`src/rtl/decode_out_pack.sv`:
```
// Packs the decoded byte stream into 64-bit little-endian words for the output FIFO and flushes a tagged last word on end-of-stream.
// Latency: a word is offered to the FIFO 1 cycle after its 8th byte; pack_done follows the last write by 1 cycle.
// Backpressure: fo_full stalls the hold register; pack_full stops decode_ctl once acc is also full or the stream is ending.
module decode_out_pack #(
    parameter int OUT_WIDTH  = 8,
    parameter int WORD_WIDTH = 64,
    parameter int CNT_WIDTH  = 32
) (
    input  logic                  clk,
    input  logic                  rst,
    input  logic [OUT_WIDTH-1:0]  out_data,
    input  logic                  out_valid,
    input  logic                  all_end,
    output logic                  pack_full,
    input  logic                  fo_full,
    output logic                  fo_wr,
    output logic [WORD_WIDTH-1:0] fo_data,
    output logic [3:0]            fo_bytes,
    output logic                  fo_last,
    output logic                  pack_done,
    output logic [CNT_WIDTH-1:0]  byte_cnt,
    output logic                  ovf
);

    localparam int         LANES     = WORD_WIDTH / OUT_WIDTH;
    localparam logic [3:0] LAST_LANE = 4'(LANES - 1);
    localparam logic [3:0] FULL_WORD = 4'(LANES);

    // RUN: accepting bytes; FLUSH: waiting to load the last word;
    // DRAIN: waiting for the last word to be written; DONE: idle until reset.
    typedef enum logic [1:0] {
        RUN   = 2'd0,
        FLUSH = 2'd1,
        DRAIN = 2'd2,
        DONE  = 2'd3
    } state_t;

    state_t                 state_q, state_d;
    logic [WORD_WIDTH-1:0]  acc_q, acc_d;
    logic [3:0]             cnt_q, cnt_d;
    logic [WORD_WIDTH-1:0]  wd_q, wd_d;
    logic [3:0]             wd_bytes_q, wd_bytes_d;
    logic                   wd_last_q, wd_last_d;
    logic                   wd_vld_q, wd_vld_d;
    logic                   done_q, done_d;
    logic [CNT_WIDTH-1:0]   byte_cnt_q, byte_cnt_d;
    logic                   ovf_q, ovf_d;

    logic                   accept;
    logic                   word_done;
    logic                   hold_free;
    logic [WORD_WIDTH-1:0]  acc_merged;

    // The hold register is presented directly; a write only drops wd_vld,
    // so fo_data keeps the last word until a new one loads.
    assign fo_wr     = wd_vld_q & ~fo_full;
    assign fo_data   = wd_q;
    assign fo_bytes  = wd_bytes_q;
    assign fo_last   = wd_last_q;
    assign pack_done = done_q;
    assign byte_cnt  = byte_cnt_q;
    assign ovf       = ovf_q;

    // Only stop the source when the next byte would complete a word with
    // nowhere to put it, or once the stream has ended.
    assign pack_full = (wd_vld_q & ~fo_wr & (cnt_q == LAST_LANE)) | (state_q != RUN);

    assign accept    = out_valid & ~pack_full & (state_q == RUN);
    assign word_done = accept & (cnt_q == LAST_LANE);
    assign hold_free = ~wd_vld_q | fo_wr;

    // Accumulator with the incoming byte dropped into the lane at cnt.
    always_comb begin
        acc_merged = acc_q;
        for (int i = 0; i < LANES; i++) begin
            if (cnt_q == 4'(i)) begin
                acc_merged[i*OUT_WIDTH +: OUT_WIDTH] = out_data;
            end
        end
    end

    // Next-state logic: byte accept, word hand-off to the hold register, and the end-of-stream sequence.
    always_comb begin
        state_d    = state_q;
        acc_d      = acc_q;
        cnt_d      = cnt_q;
        wd_d       = wd_q;
        wd_bytes_d = wd_bytes_q;
        wd_last_d  = wd_last_q;
        wd_vld_d   = wd_vld_q & ~fo_wr;
        done_d     = done_q;
        byte_cnt_d = byte_cnt_q;
        ovf_d      = ovf_q;

        // A byte offered while stalled or after the stream ended is a
        // protocol violation; it is dropped and flagged.
        if (out_valid && !accept) begin
            ovf_d = 1'b1;
        end

        if (accept) begin
            byte_cnt_d = byte_cnt_q + CNT_WIDTH'(1);
            if (word_done) begin
                // pack_full guarantees the hold register is free or being written now.
                wd_d       = acc_merged;
                wd_bytes_d = FULL_WORD;
                wd_last_d  = 1'b0;
                wd_vld_d   = 1'b1;
                acc_d      = '0;
                cnt_d      = '0;
            end else begin
                acc_d = acc_merged;
                cnt_d = cnt_q + 4'd1;
            end
        end

        case (state_q)
            RUN: begin
                // Any byte in the all_end cycle was already taken above.
                if (all_end) begin
                    state_d = FLUSH;
                end
            end
            FLUSH: begin
                // Always emit exactly one last word; an empty stream or an
                // exact multiple of 8 bytes produces a zero-byte marker.
                if (hold_free) begin
                    wd_d       = (cnt_q != 4'd0) ? acc_q : '0;
                    wd_bytes_d = cnt_q;
                    wd_last_d  = 1'b1;
                    wd_vld_d   = 1'b1;
                    acc_d      = '0;
                    cnt_d      = '0;
                    state_d    = DRAIN;
                end
            end
            DRAIN: begin
                // The hold register holds only the last word here.
                if (fo_wr) begin
                    done_d  = 1'b1;
                    state_d = DONE;
                end
            end
            default: begin
                state_d = DONE;
            end
        endcase
    end

    // State and datapath registers with synchronous active-low reset.
    always_ff @(posedge clk) begin
        if (!rst) begin
            state_q    <= RUN;
            acc_q      <= '0;
            cnt_q      <= '0;
            wd_q       <= '0;
            wd_bytes_q <= '0;
            wd_last_q  <= 1'b0;
            wd_vld_q   <= 1'b0;
            done_q     <= 1'b0;
            byte_cnt_q <= '0;
            ovf_q      <= 1'b0;
        end else begin
            state_q    <= state_d;
            acc_q      <= acc_d;
            cnt_q      <= cnt_d;
            wd_q       <= wd_d;
            wd_bytes_q <= wd_bytes_d;
            wd_last_q  <= wd_last_d;
            wd_vld_q   <= wd_vld_d;
            done_q     <= done_d;
            byte_cnt_q <= byte_cnt_d;
            ovf_q      <= ovf_d;
        end
    end

endmodule

```
`config.mk`:
```
export PLATFORM = asap7
export DESIGN_NAME = decode_out_pack
export DESIGN_NICKNAME = d
export VERILOG_FILES = /design/src/rtl/decode_out_pack.sv
export SDC_FILE = /design/constraint.sdc
export NUM_CORES = 1
export LEC_CHECK = 0
export BUFFER_PORTS_ARGS = -buffer_cell BUFx2_ASAP7_75t_R
export CAP_MARGIN = 20
export CORE_ASPECT_RATIO = 1.75
export CORE_MARGIN = 1.5
export CORE_UTILIZATION = 24
export CORNER = BC
export DETAILED_ROUTE_END_ITERATION = 10
export GPL_TIMING_DRIVEN = 0
export SETUP_SLACK_MARGIN = 20.0
export SYNTH_ARGS = -nofsm -noshare
export SYNTH_HDL_FRONTEND = slang
export SYNTH_SLANG_ARGS = --single-unit
```
`constraint.sdc`:
```
# times in ps, capacitances in fF
create_clock -name clk -period 427 [get_ports clk]
set_clock_uncertainty 15 [all_clocks]
set_input_delay 42.7 -clock clk [delete_from_list [all_inputs] [get_ports clk]]
set_output_delay 42.7 -clock clk [all_outputs]
set_load 1 [all_outputs]
```
# == Word level (Yosys, flattened, before mapping) ==
# Cells that the tools add are included.
# op_classes
n_addsub,2
n_mul,0
div_mod_pow,0
order_cmp,0
n_eq_ne,12
n_shift,0
n_mux,37
n_bitwise,12
n_reduce_logical,8
# ops
operator,n
$mux 64,9
$mux 8,8
$add 32x1->32 const B,1
$mux 4,8
$eq 4x3->1 const B,4
$eq 4x2->1 const B,2
$mux 1,8
$and 1x1->1,6
$mux 2,3
$ne 2x2->1 const B,3
$pmux 2 s3,1
$add 4x1->4 const B,1
$eq 4x1->1 const B,1
$logic_not 4->1,1
$not 1->1,4
$reduce_bool 4->1,1
$reduce_and 3->1,1
$eq 2x1->1 const B,1
$eq 2x2->1 const B,1
$logic_not 2->1,1
$or 1x1->1,2
$reduce_and 2->1,1
$reduce_bool 2->1,1
$logic_and 1x1->1,1
$logic_not 1->1,1
# totals
reg_bits,174
latch_bits,0
ramBits,0
mem_bits_ro,0
input_bits,13
n_memories,0

# == Logic depth before layout (Yosys ltp) ==
# Gate-level depths: netlist of the first run.
# depth
depth_word,14
depth_mapped,8

# == Worst setup path after synthesis of the first run ==
# No wires, ideal clock.
# synth_path
path_type,register to register
from,register state_q[1]
to,register acc_q[36]
setup_time_ps,15.0
arrival_time_ps,205.5
setup_slack_ps,191.5
stages_incl_launch_ff,8
n_path_buf,2
path_cell_list,DFFHQNx1 > INVx1 > OR3x1 > BUFx2 > OR4x1 > BUFx3 > OAI22x1 > AND2x2
# synth_via
elab_chain_cells,10
# synth_rtl
element,line_no,rtl
"start, declared",38,"state_t state_q, state_d;"
"start signal, assigned",164,state_q <= state_d;
$reduce_bool 2->1,66,assign pack_full = (wd_vld_q & ~fo_wr & (cnt_q == LAST_LANE)) | (state_q != RUN);
$or 1x1->1,66,
$not 1->1,68,assign accept = out_valid & ~pack_full & (state_q == RUN);
$and 1x1->1 (2 in a row),68,
$and 1x1->1,69,assign word_done = accept & (cnt_q == LAST_LANE);
$mux 64,103,if (word_done) begin
$mux 64,101,if (accept) begin
$mux 64,127,if (hold_free) begin
$mux 64 (*),117,case (state_q)
"end signal, assigned",154,acc_q <= '0;
"end signal, assigned",165,acc_q <= acc_d;
"end, declared",39,"logic [WORD_WIDTH-1:0] acc_q, acc_d;"
# Every way passes the cells marked *; elsewhere a longest branch is shown, timed or not.
# A chain may end at the register's enable or synchronous reset.

# == Worst setup path after layout of the first run ==
# layout_path
from,register cnt_q[1]
to,output port pack_full
# layout_via
elab_chain_cells,3
# layout_rtl
element,line_no,rtl
"start, declared",40,"logic [3:0] cnt_q, cnt_d;"
"start signal, assigned",166,cnt_q <= cnt_d;
$eq 4x3->1,66,
$and 1x1->1,66,
$or 1x1->1,66,
"end, declared",14,"output logic pack_full,"
# Every way passes these cells.

==> metrics.md, run 1 <==
| Metric | Value |
|---|---|
| Outcome | finished clean |
| Commonest non-fill, non-tap cells in the layout | 174 x DFFHQNx1, 167 x BUFx2, 131 x INVx1 |
| Top cell type's share of synthesized area | 0.4705 |
| Psw | 0.3649 mW |
| Logic gate share of total power | 0.076 |
| Clk Latency, worst-skew pair | about 63 ps |
| Final setup violation count | 0 |
| Via count | 7417 |
| Peak supply drop | between 0.004 and 0.005 V |
| First-pass GRT wire length | 4.069 mm |
| Synth warn | 1 |
| Storage cell area | 50.74 um^2 |
| Internal | 1.184 mW |
| Setup Total Neg Slack | 0 ps |
| M2 GRT Util | 0.1113 |
| Grt peak-use layer | M3 |
| Most common cell after layout, fill and taps aside | DFFHQNx1 |
| Initial drt markers | roughly 220 |
| Antenna diode count | 0 |
| Overall Power | ~1.5 mW |
| Gr ovfl total | 0 |
| Sequential share of power | 0.415 |
| Drt total wl | 2.695 mm |
| Post-DP HPWL | 2.114 mm |
| CP delay by family, top | simple AND/OR/NAND/NOR gates |
| Crit start category | flip-flop |
| H-tree depth | 4 |
| DRC errors left | 0 |
| Hold Crit Class | input pin to flip-flop |
| Yosys cell types | 33 |
| Die Area | 590.5 um^2 |
| M4 Use GR | 0.01944 |
| Hold bufs inserted after CTS | 7 |
| Rows | 103 |
| Initial Util | 0.2426 |
| Final cycle utilization of the critical path | 0.7168 |
| PwrDens | 11830 mW/mm^2 |
| Critical Path RT | roughly 370 ps |
| Cell area after synthesis | 107.8 um^2 |
| CTS resizes | 0 |
| IO Pins | 118 |
| Vias in the first global route | 6997 |
| Slew headroom | 0.8251 |
| Leak pwr | 82.10 nW |
| CP Class | flip-flop to output pin |
| # fillers | 2030 |
| Syn Inst Count | 790 |
| Gr usage total | 0.05531 |
| Port-buffer cells | 116 |
| # clock sinks | 174 |
| Sw Share | 0.2356 |
| Die H | a little over 30 um |
| Post-route cell area | 131.0 um^2 |
| Clock slew at reported path FFs | 11 ps |
| Element type at the critical path end | output pin |
| RSZ-0062 raised after global routing | no |
| Layout cell share with drive strength beyond 1 | 0.3975 |
| Synthesis-to-layout area growth | 21.44% |
| Pin count of the biggest net entering global routing | 17 |
| Most frequent CP cell | BUFx2 |
| Main synth FF type | DFFHQNx1 |
| Sequential area share after synthesis | 0.4705 |
| Slowest CP cell | AND5x2 |
| Die width | 19.02 um |
| GPL Wtd Cong | 0.5203 |
| #FFs+latches synth | 174 |
| DR pass1 iterations | 3 |
| CTS tree | built |
| Clock group share of total power | 0.509 |
| Slew @ Worst Pin | 55.96 ps |
| Async SR Flop Fraction | 0 |
| Buf/Inv on CP | 3 |
| Setup Buffers After CTS | 0 |
| Final critical-path required period | 306.1 ps |
| Largest cells by area after synthesis | DFFHQNx1 47%, OAI22x1 9.3%, AND2x2 6.2% |
| Max Cap Violations | 0 |
| Final Hold Viols | 0 |
| Synthesized area per cell | 0.1365 um^2 |
| Area leader, netlist | DFFHQNx1 |
| Worst path cell trace | BUFx2, NOR2x1, AND5x2, BUFx2, OR3x1, BUFx2 |
| WL/cell | 2.339 um |
| Max FO, Critical Path | 10 |
| F_max | 3267 MHz |
| WP data arrival | 248 ps |
| Slowest cell delay on critical path | around 36 ps |
| Placed Instance Area | 122.3 um^2 |
| TritonCTS Buffers | 17 |
| Grt M3 use | 0.1212 |
| Core area | 444.5 um^2 |
| CTS max path bufs | 2 |
| Post-DRT Antenna Nets | 0 |
| Net Count, Synth | 803 |
| CTS Root Cell | BUFx8 |
| Number of nets in the layout | 946 |
| Footprint of the multi-input gates | 47.12 um^2 |
| Vias per std cell | around 6.4 |
| Max-slew violations | 0 |
[path summary, 6_finish.rpt]
kind              slack (ps)       start  depth (start not counted)     endpoint
hold reg to reg           18   acc_q[53]                          1  fo_data[53]
setup reg to reg         162  state_q[1]                          7    acc_q[36]
setup / recovery         121    cnt_q[1]                          6    pack_full
hold / removal             1     fo_full                          3     wd_vld_q
[through the flow]
stage	worst slack, ps	hold WS (ps)	cells	util
global placement	164.2	20.49	1112	0.2751
finish	120.9	1.189	1152	0.2946
CTS	119.1	0.7102	1151	0.2944
global route	111.5	0.2975	1152	0.2946
detailed placement	163.9	20.52	1112	0.2751
floorplan	191.5	19.39	790	-
[final cells by class]
class                   count  area share
flip-flops and latches    174      0.3874
multi-input cells         430      0.3598
repair buffers            124     0.06903
clock buffers              25     0.05645
well taps                 206     0.04587
inverters                 132     0.04431
plain buffers              54     0.03184
clock inverters             7    0.005233
[flip-flops by register name, indices dropped and copies added (netlist names)]
name       count
acc_q         64
fo_data       64
byte_cnt      32
cnt_q          4
fo_bytes       4
state_q        2
fo_last        1
ovf            1
pack_done      1
wd_vld_q       1
[kinds of logic (layout without fill, tap and decap cells)]
kind of cell / after synthesis / in the layout / share of synthesized area
xor+xnor: 12 / 12 / 0.01785
flops: 174 / 174 / 0.4705
simple gates: 245 / 245 / 0.2085
buf+inv: 186 / 342 / 0.09248
compound gates: 173 / 173 / 0.2107
[power by group through the flow]
stage          registers (mW)  logic [mW]  clock network (mW)
3_5_place_dp            0.661       0.117                   0
4_1_cts                 0.643       0.118               0.796
6_report                0.642       0.118               0.789
3_3_place_gp            0.661       0.116                   0
2_1_floorplan           0.660      0.0907                   0
5_1_grt                 0.643       0.124               0.814
[synth_stat cells (12+ instances only)]
master and n:
AND3x1 32, OAI21x1 15, XNOR2x2 12, INVx1 131, OAI22x1 69, OR4x1 22, OR3x1 28, OA211x2 44
BUFx2 42, DFFHQNx1 174, AND2x2 77, NAND2x1 47
[worst reg2reg max path, stage delays in order (launching register included)]
cell	delay (ps)
DFFHQNx1	45
INVx1	21
OR3x1	35
BUFx2	30
OR4x1	43
BUFx3	30
OAI22x1	15
AND2x2	17
[layer usage]
metal / up-vias / share of wire / wire length, um
M2: 4071 / 0.38 / 1026
M1: 2961 / - / -
M4: 69 / 0.065 / 176
M6: 0 / 0 / 0
M3: 316 / 0.53 / 1420
M5: 0 / 0.027 / 72
M7: - / 0 / 0
(Power assumes the default switching activity.)
==> run 2: changes to the inputs <==
--- a/config.mk
+++ b/config.mk
@@ -5,6 +5,7 @@
 export SDC_FILE = /design/constraint.sdc
 export NUM_CORES = 1
 export LEC_CHECK = 0
+export ABC_AREA = 1
 export BUFFER_PORTS_ARGS = -buffer_cell BUFx2_ASAP7_75t_R
 export CAP_MARGIN = 20
 export CORE_ASPECT_RATIO = 1.75
==> constraint.sdc (replaced) <==
# times in ps, capacitances in fF
create_clock -name clk -period 304 [get_ports clk]
set_clock_uncertainty 15 [all_clocks]
set_input_delay 30.4 -clock clk [delete_from_list [all_inputs] [get_ports clk]]
set_output_delay 30.4 -clock clk [all_outputs]
set_load 1 [all_outputs]
==> metrics.md, run 2 <==
| Metric | Value |
|---|---|
| Outcome | finished clean (unchanged) |
| DR pass1 iterations | 4 (was 3) |
| Syn Inst Count | 1092 (was 790) |
| F_max | 3818 MHz |
| Final worst setup slack | 42.06 ps (was 120.9 ps) |
| Gr usage total | 0.06253 (was 0.05531) |
| CTS max path bufs | 2 (unchanged) |
| # clock sinks | 174 (unchanged) |
| Post-route cell area | 162.2 um^2 (was 131.0 um^2) |
| H-tree depth | 4 (unchanged) |
| Most common cell after layout, fill and taps aside | BUFx2 (was DFFHQNx1) |
| DP Cell Count | 1433 (was 1112) |
| Hold_ws | 2.257 ps (was 1.189 ps) |
| Synth warn | 1 (unchanged) |
| Final critical-path required period | 261.9 ps |
| Psw | 0.7788 mW (was 0.3649 mW) |
| Final setup violation count | 0 (unchanged) |
| Commonest non-fill, non-tap cells in the layout | 181 x BUFx2, 174 x DFFHQNx1, 150 x INVx1 (was 174 x DFFHQNx1, 167 x BUFx2, 131 x INVx1) |
| Die Area | 730.7 um^2 (was 590.5 um^2) |
| DRC errors left | 0 (unchanged) |
| Net Count, Synth | 1105 (was 803) |
| Drt total wl | 3.766 mm (was 2.695 mm) |
| Slew @ Worst Pin | 73.19 ps (was 55.96 ps) |
| Clock slew at reported path FFs | 17 ps (was 11 ps) |
| Max Cap Violations | 0 (unchanged) |
| Yosys cell types | 31 (was 33) |
| Final cycle utilization of the critical path | 0.8617 |
| Final Hold Viols | 0 (unchanged) |
| WP data arrival | 296 ps (was 248 ps) |
| Critical Path Source | cnt_q[0] (was cnt_q[1]) |
| Post-DP HPWL | 2.927 mm (was 2.114 mm) |
| Die width | 21.09 um (was 19.02 um) |
| Async SR Flop Fraction | 0 (unchanged) |
| Path depth of the worst reg2reg path | 8 (was 7) |
| RSZ-0062 raised after global routing | no (unchanged) |
| Die H | 34.65 um (was 31.04 um) |
| Max FO, Critical Path | 10 (unchanged) |
| Core area | 564.9 um^2 (was 444.5 um^2) |
| Setup Buffers After CTS | 0 (unchanged) |
| Initial drt markers | 161 (was 223) |
| First-pass GRT wire length | 5.567 mm (was 4.069 mm) |
| TritonCTS Buffers | 17 (unchanged) |
| R2R Setup Slk | 42 ps (was 162 ps) |
| Area leader, netlist | DFFHQNx1 (unchanged) |
| Sequential share of power | 0.369 (was 0.415) |
| WL/cell | 2.538 um (was 2.339 um) |
| Synthesis-to-layout area growth | 18.07% (was 21.44%) |
| Hold path depth | 5 (was 3) |
| # fillers | 2585 (was 2030) |
| Logic gate share of total power | 0.195 (was 0.076) |
| CTS tree | built (unchanged) |
| Post-DRT Antenna Nets | 0 (unchanged) |
| Critical path capture point | fo_data[21] (was pack_full) |
| Finished Layout Cells | 1484 (was 1152) |
| Sequential area share after synthesis | 0.3693 (was 0.4705) |
| Clk Latency, worst-skew pair | 64 ps (was 63 ps) |
| #FFs+latches synth | 174 (unchanged) |
| Overall Power | 2.748 mW (was 1.549 mW) |
| Capture point of the worst reg-to-reg path | fo_data[21] (was acc_q[36]) |
| Setup Total Neg Slack | 0 ps (unchanged) |
| Hold Crit Class | input pin to flip-flop (unchanged) |
| Pin count of the biggest net entering global routing | 17 (unchanged) |
| Final core occ | 0.2872 (was 0.2946) |
| GPL Wtd Cong | 0.5720 (was 0.5203) |
| PwrDens | 16940 mW/mm^2 (was 11830 mW/mm^2) |
| Peak supply drop | 0.006623 V (was 0.004095 V) |
| Cell area after synthesis | 137.4 um^2 (was 107.8 um^2) |
| Layout cell share with drive strength beyond 1 | 0.3147 (was 0.3975) |
| Top cell type's share of synthesized area | 0.3693 (was 0.4705) |
| Largest cells by area after synthesis | DFFHQNx1 37%, OA21x2 7.0%, NOR2x1 6.3% (was DFFHQNx1 47%, OAI22x1 9.3%, AND2x2 6.2%) |
| Clock group share of total power | 0.436 (was 0.509) |
| Number of nets in the layout | 1252 (was 946) |
| Initial Util | 0.2432 (was 0.2426) |
| Sw Share | 0.2834 (was 0.2356) |
| CP Class | flip-flop to flip-flop (was flip-flop to output pin) |
| Crit start category | flip-flop (unchanged) |
| Gr ovfl total | 0 (unchanged) |
| Via count | 10080 (was 7417) |
| Rows | 116 (was 103) |
| Critical Path RT | 338 ps (was 369 ps) |
| Max-slew violations | 0 (unchanged) |
| Internal | 1.969 mW (was 1.184 mW) |
| Most frequent cells after synthesis | 174 x DFFHQNx1, 150 x INVx1, 99 x NOR2x1 (was 174 x DFFHQNx1, 131 x INVx1, 77 x AND2x2) |
| Synthesized area per cell | 0.1258 um^2 (was 0.1365 um^2) |
| Slew headroom | 0.7713 (was 0.8251) |
| Setup WS pre-CTS | 45.71 ps (was 163.9 ps) |
| Vias in the first global route | 9443 (was 6997) |
| Leak pwr | 98.71 nW (was 82.10 nW) |
| Main synth FF type | DFFHQNx1 (unchanged) |
| Antenna diode count | 0 (unchanged) |
| Placed Instance Area | 152.1 um^2 (was 122.3 um^2) |
| IO Pins | 118 (unchanged) |
| CTS Root Cell | BUFx8 (unchanged) |
| Port-buffer cells | 109 (was 116) |
| Most frequent cell after synthesis | DFFHQNx1 (unchanged) |
| Vias per std cell | 6.792 (was 6.438) |
| Element type at the critical path end | flip-flop (was output pin) |
| RR Startpoint | cnt_q[0] (was state_q[1]) |
-- run 2: cell count changes in the layout (fill, tap and decap cells not counted), sizes merged, moves of 49 or more --
cell and delta:
AOI21 +49, OA21 +84, NOR2 +92, AO21 +62, AND2 -52, NAND2 +49
-- run 2: cell type report --
| cell class | count | area [um^2] | area share |
|---|---|---|---|
| multi-input combinational | 684 | 73.24 | 0.4515 |
| sequential | 174 | 50.74 | 0.3128 |
| timing repair buffer | 128 | 9.331 | 0.05752 |
| clock buffer | 27 | 8.223 | 0.05069 |
| inverter | 155 | 6.896 | 0.04251 |
| tap | 232 | 6.765 | 0.04170 |
| buffer | 79 | 6.517 | 0.04018 |
| clock inverter | 5 | 0.5103 | 0.003146 |
-- run 2: layer usage --
layer | vias up | routed length, um | global-route usage
M5 | 0 | 97 | 0.01613
M7 | - | 0 | 0
M6 | 0 | 0 | 0
M3 | 462 | 2084 | 0.1454
M2 | 5607 | 1331 | 0.1217
M1 | 3934 | - | -
M4 | 77 | 252 | 0.01603
-- run 2: worst min path at each step --
stage / start / to
2_1_floorplan: fo_bytes[3] / fo_bytes[3]
3_3_place_gp: acc_q[2] / acc_q[2]
3_5_place_dp: acc_q[31] / acc_q[31]
4_1_cts: out_data[1] / fo_data[57]
5_1_grt: out_data[3] / fo_data[59]
6_report: rst / byte_cnt[27]
-- run 2: kinds of logic (layout without fill, tap and decap cells) --
kind of cell	count (synthesis)	in the layout	synth area share
compound gates	360	360	0.3143
flops	174	174	0.3693
xor+xnor	3	3	0.003502
simple gates	321	321	0.2152
buf+inv	234	394	0.09763
-- run 2: timing repair --
action / 4_1_cts / 5_1_grt
hold buffers: 19 / 0
gates resized for setup: 0 / 0
hold endpoints to repair: 24 / 0
-- run 2: critical path, cell delays in order, from the launching register on --
cell and delay (ps):
DFFHQNx1 53, AND2x2 29, NAND2x2 22, AND2x2 20
BUFx3 23, INVx3 17, BUFx3 28, OAI22x1 17
OA21x2 18
-- run 2: power by group through the flow --
stage | Combinational [mW] | Clock [mW] | Sequential, mW
after floorplan | 0.449 | 0 | 1.04
after global placement | 0.523 | 0 | 1.04
after detailed placement | 0.528 | 0 | 1.04
after CTS | 0.537 | 1.21 | 1.02
after global routing | 0.559 | 1.23 | 1.02
final | 0.535 | 1.20 | 1.01
